$ cat src/rtl/dsp_fir_result_collector.sv
// Output collector for a time-multiplexed FIR on a dsp_t1 MAC: captures z_o on dump,
// saturates it to OUT_WIDTH and queues it on a valid/ready stream. Optional stats: DSP_FIR_COLLECT_STATS_EN.
module dsp_fir_result_collector #(
  parameter int Z_WIDTH         = 38,
  parameter int OUT_WIDTH       = 32,
  parameter int DEPTH           = 4,
  parameter int CAPTURE_LATENCY = 0
) (
  input  logic                       clock_i,
  input  logic                       s_reset,
  input  logic                       dump_i,
  input  logic [Z_WIDTH-1:0]         z_i,
  output logic [OUT_WIDTH-1:0]       m_data_o,
  output logic                       m_sat_o,
  output logic                       m_valid_o,
  input  logic                       m_ready_i,
  output logic [$clog2(DEPTH):0]     level_o,
`ifdef DSP_FIR_COLLECT_STATS_EN
  output logic [15:0]                sample_count_o,
  output logic [15:0]                sat_count_o,
`endif
  output logic                       overflow_o
);

  localparam int AW = $clog2(DEPTH);
  localparam int LW = AW + 1;
  localparam logic [OUT_WIDTH-1:0] MAX_VAL = {1'b0, {(OUT_WIDTH-1){1'b1}}};
  localparam logic [OUT_WIDTH-1:0] MIN_VAL = {1'b1, {(OUT_WIDTH-1){1'b0}}};

  logic cap;

  generate
    if (CAPTURE_LATENCY == 0) begin : g_direct
      assign cap = dump_i;
    end else begin : g_delay
      logic [CAPTURE_LATENCY-1:0] dly;
      always_ff @(posedge clock_i) begin
        if (s_reset) begin
          dly <= '0;
        end else begin
          dly[0] <= dump_i;
          for (int i = 1; i < CAPTURE_LATENCY; i++) dly[i] <= dly[i-1];
        end
      end
      assign cap = dly[CAPTURE_LATENCY-1];
    end
  endgenerate

  // Value fits when every bit from the output sign bit upward agrees.
  logic [Z_WIDTH-OUT_WIDTH:0] upper;
  logic                       fits;
  logic [OUT_WIDTH-1:0]       wr_data;
  logic                       wr_sat;

  always_comb begin
    upper   = z_i[Z_WIDTH-1:OUT_WIDTH-1];
    fits    = (&upper) | ~(|upper);
    wr_data = z_i[OUT_WIDTH-1:0];
    wr_sat  = 1'b0;
    if (!fits) begin
      wr_sat  = 1'b1;
      wr_data = z_i[Z_WIDTH-1] ? MIN_VAL : MAX_VAL;
    end
  end

  logic [OUT_WIDTH:0] mem [DEPTH];
  logic [AW-1:0]      rd_ptr, wr_ptr, rd_next;
  logic [LW-1:0]      level, level_next, level_after_pop;
  logic               full, push, pop, head_load;
  logic [OUT_WIDTH:0] head_next;

  always_comb begin
    full            = (level == LW'(DEPTH));
    pop             = m_valid_o && m_ready_i;
    push            = cap && (!full || pop);
    rd_next         = rd_ptr + AW'(pop);
    level_after_pop = level - LW'(pop);
    level_next      = level_after_pop + LW'(push);
    // Head register reloads only when the visible entry changes; an emptied FIFO keeps the last sample.
    head_load       = (level_next != '0) && (pop || (level == '0));
    if (push && (level_after_pop == '0)) head_next = {wr_sat, wr_data};
    else                                 head_next = mem[rd_next];
  end

  always_ff @(posedge clock_i) begin
    if (push) mem[wr_ptr] <= {wr_sat, wr_data};
  end

  always_ff @(posedge clock_i) begin
    if (s_reset) begin
      rd_ptr     <= '0;
      wr_ptr     <= '0;
      level      <= '0;
      m_data_o   <= '0;
      m_sat_o    <= 1'b0;
      overflow_o <= 1'b0;
    end else begin
      rd_ptr <= rd_next;
      if (push) wr_ptr <= wr_ptr + 1'b1;
      level <= level_next;
      if (head_load) begin
        m_sat_o  <= head_next[OUT_WIDTH];
        m_data_o <= head_next[OUT_WIDTH-1:0];
      end
      if (cap && !push) overflow_o <= 1'b1;
    end
  end

  assign m_valid_o = (level != '0);
  assign level_o   = level;

`ifdef DSP_FIR_COLLECT_STATS_EN
  always_ff @(posedge clock_i) begin
    if (s_reset) begin
      sample_count_o <= '0;
      sat_count_o    <= '0;
    end else if (push) begin
      if (sample_count_o != 16'hFFFF) sample_count_o <= sample_count_o + 16'd1;
      if (wr_sat && (sat_count_o != 16'hFFFF)) sat_count_o <= sat_count_o + 16'd1;
    end
  end
`endif

endmodule

$ cat config.mk
export PLATFORM = ihp-sg13g2
export DESIGN_NAME = dsp_fir_result_collector
export DESIGN_NICKNAME = d
export VERILOG_FILES = /design/src/rtl/dsp_fir_result_collector.sv
export SDC_FILE = /design/constraint.sdc
export NUM_CORES = 1
export LEC_CHECK = 0
export BUFFER_PORTS_ARGS = -buffer_cell sg13g2_buf_2
export CORE_MARGIN = 20
export CORE_UTILIZATION = 53
export DETAILED_ROUTE_END_ITERATION = 6
export PLACE_DENSITY = 0.72
export SLEW_MARGIN = 40
export SYNTH_ARGS = -nofsm -noshare
export SYNTH_HDL_FRONTEND = slang
export SYNTH_SLANG_ARGS = --single-unit
$ cat constraint.sdc
create_clock -name clock_i -period 1.94 [get_ports clock_i]
set_input_delay 0 -clock clock_i [delete_from_list [all_inputs] [get_ports clock_i]]
set_output_delay 0 -clock clock_i [all_outputs]
set_load 0.02 [all_outputs]
==> flow_summary.toml, run 1 <==
[setup_path]
critPathBufInv = 3
crit_path_start_kind = "register"
r2r_slack_ns = 0.24
reg2reg_to = "m_data_o[11]$_SDFFE_PP0P_"
path_class = "register to register"
arrival_ns = 1.92
worst_setup_path_end_kind = "register"
crit_slowest_cell = "o21ai_1"
path_max_fanout = 8
crit_family = "compound AO/OA/AOI/OAI gates"
crit_path_max_incr_delay_ns = 0.53
cp_cell_sequence = "buf_1 > inv_1 > o21ai_1 > buf_4 > a22oi_1 > a221oi_1"
reg2reg_depth = 6
r2r_start = "level_o[0]$_SDFF_PP0_"
worst_ep_required_time_ns = 2.16

[floorplan]
ios = 80
core_area_um2 = 29600
start_util_pct = 54.5
fp.dieH_um = 215
taps = 0
die_width_um = 215
rows = 45
dieArea_um2 = 46000

[status]
status = "finished, violations left"
violations = "max-fanout violations"

[logic_synthesis]
syn_inst = 701
ys_seq_elements = 173
synth_cell_types = 33
ys_warn_count = 1
syn_area_um2 = 16100
yosysSeqAreaShare_pct = 52.5
postSynthAreaPerCell_um2 = 23.0

[routing]
wl_metal3_um = 12200
first_pass_iters = 4
ant_nets = 0
vias_per_cell = 5.65
wl_um = 27700
wl_per_cell_um = 26.7
vias = 5867
wirelength_metal2_um = 15200
drc_errors = 0
metal4_length_um = 386
initialDrtViolationCount = 235

[global_routing]
use_metal4_pct = 0.0679
overflow = 0
grt_util_metal3_pct = 13.2
metal2_usage_pct = 20.7
grt_antenna_before_repair = 0
grt_busiest_layer = "Metal2"
grt_pass1_wl_um = 43500
grt_max_degree = 17
grt.total_usage_pct = 8.28
grt_pass1_vias = 6419

[sta]
max_freq_mhz = 589
drv_fanout = 1
slew_violations = 0
slew_headroom_pct = 73.3
min_period_over_period_pct = 87.6
holdWs_ns = 0.132
clock_skew_ns = 0.00894
setup_viol = 0
finalHoldViolations = 0
final.setup.tns_ns = 0
rsz0062_at_grt = "no"
period_needed_ns = 1.70
worst_pin_slew_ns = 0.670

[hold_path]
hold_end = "mem[2][32]$_DFFE_PP_"
hp-class = "primary input to register"
hp-start = "z_i[34]"
whs_path_depth = 4

[cells_and_area]
area_growth_pct = 19.4
diodes = 0
drive_above_1_share_pct = 17.0
fin_nets = 1070
nFillCells = 1414

[power_and_ir_drop]
vdd_ir_drop_max_v = 0.0129
cellLeakagePower_nw = 789
power_density_nw_per_um2 = 593

[clock_network]
clock_sinks = 173
cts_buffer_depth = 3
htreeDepth = 5
postCtsHoldBufs = 36
cts_buffers = 49
tritoncts = "done"
clk_pin_slew_worst_paths_ns = 0.03
clk_latency_ns = 0.37
cts-resized-gates = 0
cts_root_buf = "buf_8"
cts_setup_buffers = 0

[placement]
io_buffers = 79
hpwlAfterDp_um = 20300
gp_congestion = 0.494

[job]
cap_violations = 0
==> state kept, by name, summed over array words and instances (netlist names) <==
register and cells:
level_o 3, m_data_o 32, m_sat_o 1, mem 132, overflow_o 1, rd_ptr 2, wr_ptr 2
==> how the worst max path moves through the flow <==
stage                          startpoint                         to  slack [ns]  cells past startpoint
floorplan           level_o[0]$_SDFF_PP0_       m_sat_o$_SDFFE_PP0P_        0.47                     11
global placement     rd_ptr[0]$_SDFF_PP0_  m_data_o[21]$_SDFFE_PP0P_        0.27                      5
detailed placement   rd_ptr[0]$_SDFF_PP0_  m_data_o[16]$_SDFFE_PP0P_        0.26                      5
CTS                 level_o[0]$_SDFF_PP0_  m_data_o[11]$_SDFFE_PP0P_        0.24                      6
global route        level_o[2]$_SDFF_PP0_   m_data_o[8]$_SDFFE_PP0P_        0.08                      8
finish              level_o[0]$_SDFF_PP0_  m_data_o[11]$_SDFFE_PP0P_        0.24                      6
==> power breakdown <==
part,switching [W],internal [W]
sequential,0.000306,0.00603
clock,0.00116,0.00247
combinational,0.000625,0.000859
==> cells in the mapped netlist <==
library cell,count,area (um^2)
a21o_1,5,63.5
a21o_2,27,392
a21oi_1,33,299
a21oi_2,5,72.6
a221oi_1,34,494
a22oi_1,33,358
and2_1,1,9.07
and3_1,1,12.7
and4_1,2,29.0
buf_1,14,102
buf_16,7,318
buf_2,29,263
buf_4,11,160
buf_8,34,802
dfrbpq_1,173,8480
inv_1,36,196
mux2_1,194,3520
nand2_1,7,50.8
nand2b_1,7,63.5
nand3_1,1,9.07
nand4_1,1,10.9
nor2_1,14,102
nor2b_1,3,27.2
nor3_1,3,27.2
nor4_1,1,10.9
nor4_2,1,21.8
o21ai_1,12,109
or2_1,4,36.3
or3_1,1,12.7
or4_1,1,14.5
tiehi,1,7.26
xnor2_1,3,43.5
xor2_1,2,29.0
==> per-stage QoR <==
step / total power [W] / std cells / utilization, % / instance area [um^2] / worst slack, ns
after floorplan: 0.00748 / 873 / - / 17400 / 0.473
after global placement: 0.00777 / 941 / 57.8 / 17100 / 0.266
after detailed placement: 0.00781 / 941 / 57.8 / 17100 / 0.261
after CTS: 0.0115 / 1039 / 65.1 / 19300 / 0.235
after global routing: 0.0118 / 1039 / 65.1 / 19300 / 0.0817
final: 0.0114 / 1039 / 65.1 / 19300 / 0.241
==> metal layers <==
layer / vias to the layer above / part of all wire [%]
Metal5: - / 0.043
Metal4: 2 / 1.4
Metal3: 68 / 44
Metal2: 2667 / 55
Metal1: 3130 / -
==> placed cells by master, fill, tap and decap left out, drive strengths merged, types with 12 or more instances in the layout <==
cell type	n
tiehi	173
dlygate4sd3	36
dfrbpq	173
mux2	194
buf	212
a21oi	38
inv	49
nor2	14
a22oi	33
a221oi	34
o21ai	12
a21o	32
==> worst reg2reg max path: cells and delay by family, from the launching register on <==
kind / cells / stage delay (ns)
compound gates: 3 / 0.78
buf+inv: 3 / 0.54
flops: 1 / 0.22
==> logic make-up (layout without fill, tap and decap cells) <==
kind of cell    Yosys count  count (layout)  share of synthesized area, %
mux                     194             194                          21.8
flops                   173             173                          52.5
compound gates          149             149                          11.1
buf+inv                 131             297                          11.4
simple gates             48              48                          2.71
xor+xnor                  5               5                         0.450
other cells               1             173                        0.0450
==> final cells by class <==
cell class	count	area, um^2	share of cell area, %
inverter	36	196	1.02
timing repair buffer	199	1960	10.2
clock inverter	13	70.8	0.367
sequential	173	8480	44.0
clock buffer	49	1500	7.80
tie	173	1260	6.51
multi-input combinational	396	5820	30.2
No activity file was read; power rests on OpenSTA's default activity.
==> run 2: changes to the inputs <==
--- a/config.mk
+++ b/config.mk
@@ -9,7 +9,7 @@
 export CORE_MARGIN = 20
 export CORE_UTILIZATION = 53
 export DETAILED_ROUTE_END_ITERATION = 6
-export PLACE_DENSITY = 0.72
+export PLACE_DENSITY_LB_ADDON = 0.25
 export SLEW_MARGIN = 40
 export SYNTH_ARGS = -nofsm -noshare
 export SYNTH_HDL_FRONTEND = slang
==> run 2 against run 1 <==
Non-clock buffer count increased by 1. Global-route usage rose by 0.41 points. Critical path type unchanged. Sequential share of layout area is 0.099 points lower. Register-to-register slack worse by 0.05 ns. Cell count barely moved. The flow still finishes with violations (max-fanout violations).
==> flow_summary.toml, run 2 (same netlist as run 1, synthesis figures left out) <==
[clock_network]
clk_latency_ns = 0.38
cts_buffers = 49
tritoncts = "done"
cts_root_buf = "buf_8"
postCtsHoldBufs = 35
clock_sinks = 173
cts-resized-gates = 0
cts_setup_buffers = 0
htreeDepth = 5
clk_pin_slew_worst_paths_ns = 0.03
cts_buffer_depth = 3

[routing]
vias = 6058
vias_per_cell = 5.83
wl_per_cell_um = 28.3
wl_um = 29500
first_pass_iters = 4
ant_nets = 0
initialDrtViolationCount = 325
drc_errors = 0

[cells_and_area]
mostFrequentLayoutCells = "mux2_1 (194), dfrbpq_1 (173), tiehi (173)"
area_growth_pct = 19.7
diodes = 0
final_common_cell = "mux2_1"
drive_above_1_share_pct = 17.4
largest_register_ffs = 132
largest_register = "mem"
fin_nets = 1071

[sta]
min_period_over_period_pct = 90.1
final.setup.tns_ns = 0
clock_skew_ns = 0.0155
setup_viol = 0
finalHoldViolations = 0
max_freq_mhz = 572
worst_pin_slew_ns = 0.541
period_needed_ns = 1.75
drv_fanout = 1
holdWs_ns = 0.119
rsz0062_at_grt = "no"
slew_violations = 0
slew_headroom_pct = 78.4

[power_and_ir_drop]
p_total_w = 0.0115
vdd_ir_drop_max_v = 0.00571
power_density_nw_per_um2 = 595
cellLeakagePower_nw = 795

[global_routing]
grt.total_usage_pct = 8.69
grt_pass1_wl_um = 45800
grt_antenna_before_repair = 0
grt_util_metal3_pct = 12.8
metal2_usage_pct = 23.0
grt_pass1_vias = 6413
grt_max_degree = 17
overflow = 0
grt_busiest_layer = "Metal2"
use_metal4_pct = 0.136

[setup_path]
crit_path_start_kind = "register"
worst_ep_required_time_ns = 2.16
path_max_fanout = 8
path_class = "register to register"
worst_setup_path_end_kind = "register"
arrival_ns = 1.97

[floorplan]
taps = 0
core_area_um2 = 29600
start_util_pct = 54.5
fp.dieH_um = 215
ios = 80
die_width_um = 215
dieArea_um2 = 46000
rows = 45

[placement]
io_buffers = 79
hpwlAfterDp_um = 21200
gp_congestion = 0.500

[job]
cap_violations = 0

[hold_path]
hp-class = "primary input to register"

[status]
status = "finished, violations left"
violations = "max-fanout violations"
-- run 2: cell count changes in the layout (fill, tap and decap cells not counted) --
cell,previous run,this run
buf_2,92,94
buf_4,3,2
buf_8,33,36
buf_1,68,66
dlygate4sd3_1,36,35
-- run 2: final timing paths --
kind                                start                   endpoint  slack, ns  cells after the start
setup / recovery    level_o[2]$_SDFF_PP0_  m_data_o[18]$_SDFFE_PP0P_       0.19                      9
hold / removal                    z_i[31]       mem[0][32]$_DFFE_PP_       0.12                      4
setup reg to reg    level_o[2]$_SDFF_PP0_  m_data_o[18]$_SDFFE_PP0P_       0.19                      9
hold reg to reg   overflow_o$_SDFFE_PP0P_    overflow_o$_SDFFE_PP0P_       0.28                      2
-- run 2: cell type report --
class	count	area (um^2)
fill	1369	10300
sequential	173	8480
multi-input combinational	396	5820
timing repair buffer	200	2000
clock buffer	49	1500
tie	173	1260
inverter	36	196
clock inverter	13	70.8
-- run 2: per-layer routing --
layer   part of all wire (%)  vias to the layer above  wire length, um
Metal5                     0                        -                0
Metal4                   2.3                        0              684
Metal3                    41                      129            12100
Metal2                    57                     2797            16700
Metal1                     -                     3132                -
-- run 2: power by group --
part | switching, W | internal (W)
logic | 0.000660 | 0.000856
registers | 0.000322 | 0.00603
clock network | 0.00117 | 0.00247
total | 0.00215 | 0.00935
-- run 2: per-stage QoR --
| stage | cells | cell area (um^2) | utilization, % | worst slack (ns) |
|---|---|---|---|---|
| after floorplan | 873 | 17400 | - | 0.473 |
| after global placement | 943 | 17200 | 58.0 | 0.278 |
| after detailed placement | 943 | 17200 | 58.0 | 0.237 |
| after CTS | 1040 | 19300 | 65.2 | 0.212 |
| after global routing | 1040 | 19300 | 65.2 | 0.0445 |
| final | 1040 | 19300 | 65.2 | 0.193 |
-- run 2: critical path, stage by stage (launching register included) --
cell and delay [ns]:
dfrbpq_1 0.26, or3_1 0.17, nand3_1 0.14, xor2_1 0.16
buf_8 0.13, buf_1 0.14, buf_2 0.19, mux2_1 0.13
a22oi_1 0.09, a221oi_1 0.19
==> run 3: changes to the inputs <==
--- a/config.mk
+++ b/config.mk
@@ -9,6 +9,7 @@
 export CORE_MARGIN = 20
 export CORE_UTILIZATION = 53
 export DETAILED_ROUTE_END_ITERATION = 6
+export HOLD_SLACK_MARGIN = 0.15
 export PLACE_DENSITY_LB_ADDON = 0.25
 export SLEW_MARGIN = 40
 export SYNTH_ARGS = -nofsm -noshare
==> constraint.sdc (replaced) <==
create_clock -name clock_i -period 1.94 [get_ports clock_i]
set_input_delay 0 -clock clock_i [delete_from_list [all_inputs] [get_ports clock_i]]
set_output_delay 0 -clock clock_i [all_outputs]
set_load 0.01 [all_outputs]
==> run 3 against run 2 <==
Non-clock buffer count is 10 higher. Clock skew up 0.0016 ns. Count of clock-buffer cells in the layout is the same. Cell area is 0.76% higher. Critical path depth unchanged. Highest routed layer is now Metal5. The flow still finishes with violations (max-fanout violations). Sequential power about the same. Register-to-register slack got worse by 0.09 ns. Wire length rose by 1.5%. Critical path type unchanged.
==> flow_summary.toml, run 3 (same netlist as run 1, synthesis figures left out) <==
[setup_path]
reg2reg_to = "m_data_o[0]$_SDFFE_PP0P_"
worst_ep_required_time_ns = 2.20
path_max_fanout = 8
reg2reg_depth = 9
crit_path_start_kind = "register"
r2r_start = "level_o[0]$_SDFF_PP0_"
r2r_slack_ns = 0.11
arrival_ns = 2.10
worst_setup_path_end_kind = "register"
path_class = "register to register"

[status]
violations = "max-fanout violations"
status = "finished, violations left"

[sta]
slew_violations = 0
max_freq_mhz = 545
setup_viol = 0
final.setup.tns_ns = 0
finalHoldViolations = 0
clock_skew_ns = 0.0170
holdWs_ns = 0.259
slew_headroom_pct = 77.4
rsz0062_at_grt = "no"
period_needed_ns = 1.83
worst_slack_ns = 0.106
worst_pin_slew_ns = 0.568
drv_fanout = 1
min_period_over_period_pct = 94.5

[clock_network]
cts_buffers = 49
clk_pin_slew_worst_paths_ns = 0.03
tritoncts = "done"
htreeDepth = 5
clock_sinks = 173
cts_root_buf = "buf_8"
cts_buffer_depth = 3
clk_latency_ns = 0.38

[floorplan]
ios = 80
die_width_um = 215
start_util_pct = 54.5
core_area_um2 = 29600
taps = 0
rows = 45
fp.dieH_um = 215
dieArea_um2 = 46000

[hold_path]
whs_path_depth = 5
hp-class = "primary input to register"
hold_end = "mem[0][32]$_DFFE_PP_"
hp-start = "z_i[35]"

[placement]
gp_congestion = 0.500
hpwlAfterDp_um = 21200
place_ws_ns = 0.237
io_buffers = 79

[global_routing]
overflow = 0
grt_pass1_wl_um = 46400
grt_pass1_vias = 6461
grt.total_usage_pct = 8.81
grt_antenna_before_repair = 0
grt_max_degree = 17

[power_and_ir_drop]
vdd_ir_drop_max_v = 0.00575
cellLeakagePower_nw = 791
power_density_nw_per_um2 = 590

[routing]
initialDrtViolationCount = 305
vias = 6157
ant_nets = 0
vias_per_cell = 5.86
drc_errors = 0
first_pass_iters = 4
wl_um = 29900
wl_per_cell_um = 28.5

[cells_and_area]
drive_above_1_share_pct = 17.6
area_growth_pct = 20.6
area.sequential_um2 = 8480
mostFrequentLayoutCells = "mux2_1 (194), tiehi (173), dfrbpq_1 (172)"
fin_nets = 1081
diodes = 0
largest_register = "mem"
largest_register_ffs = 132
final_common_cell = "mux2_1"
nFillCells = 1350
multi_input_area_um2 = 5820

[job]
cap_violations = 0
[run 3: cell types whose count changed in the layout (fill, tap and decap cells not counted)]
cell | before | now
buf_2 | 94 | 96
nand2b_1 | 7 | 6
buf_1 | 66 | 67
nand2b_2 | 0 | 1
dfrbpq_2 | 0 | 1
dlygate4sd3_1 | 35 | 42
dfrbpq_1 | 173 | 172
[run 3: cell type report]
type                            count  share of cell area, %
Clock buffer                       49                   7.73
Clock inverter                     13                  0.363
Inverter                           36                   1.01
Multi-Input combinational cell    396                   29.9
Sequential cell                   173                   43.5
Tie cell                          173                   6.45
Timing Repair Buffer              210                   11.0
[run 3: metrics by stage]
step                      std cells  power (W)  utilization [%]  cell area, um^2
after CTS                      1047     0.0115             65.6            19400
after detailed placement        943    0.00780             58.0            17200
after floorplan                 873    0.00744                -            17400
final                          1050     0.0115             65.7            19500
after global placement          943    0.00772             58.0            17200
after global routing           1050     0.0119             65.7            19500
[run 3: per-layer routing]
metal	vias to the layer above	share of wire (%)	GRT usage, %	wire [um]
Metal1	3150	-	-	-
Metal2	2850	57	23.3	16900
Metal3	153	40	12.9	12100
Metal4	4	3.0	0.262	883
Metal5	-	0.20	0	61
[run 3: worst max path at each step]
stage / from / to
CTS: level_o[2]$_SDFF_PP0_ / m_data_o[0]$_SDFFE_PP0P_
global placement: rd_ptr[0]$_SDFF_PP0_ / m_data_o[15]$_SDFFE_PP0P_
global route: level_o[0]$_SDFF_PP0_ / m_data_o[0]$_SDFFE_PP0P_
floorplan: level_o[0]$_SDFF_PP0_ / m_sat_o$_SDFFE_PP0P_
detailed placement: level_o[0]$_SDFF_PP0_ / mem[2][24]$_DFFE_PP_
finish: level_o[0]$_SDFF_PP0_ / m_data_o[0]$_SDFFE_PP0P_
[run 3: power breakdown]
| group | switching, W | internal [W] |
|---|---|---|
| logic | 0.000633 | 0.000866 |
| clock network | 0.00118 | 0.00247 |
| registers | 0.000323 | 0.00603 |
| total | 0.00213 | 0.00936 |
[run 3: what timing repair did]
| item | CTS | global route |
|---|---|---|
| hold buffers | 42 | 0 |
| hold endpoints to repair | 172 | 0 |
| resized for setup | 0 | 4 |
| endpoints found under the setup margin | 0 | 1 |
| setup buffers | 0 | 3 |
[run 3: worst max-delay path, cell delays in order, from the launching register on]
cell and delay [ns]:
dfrbpq_1 0.22, or3_1 0.15, nand3_1 0.13, xor2_1 0.16
buf_8 0.13, buf_2 0.13, mux2_1 0.18, a22oi_1 0.11
a221oi_1 0.10, dlygate4sd3_1 0.40
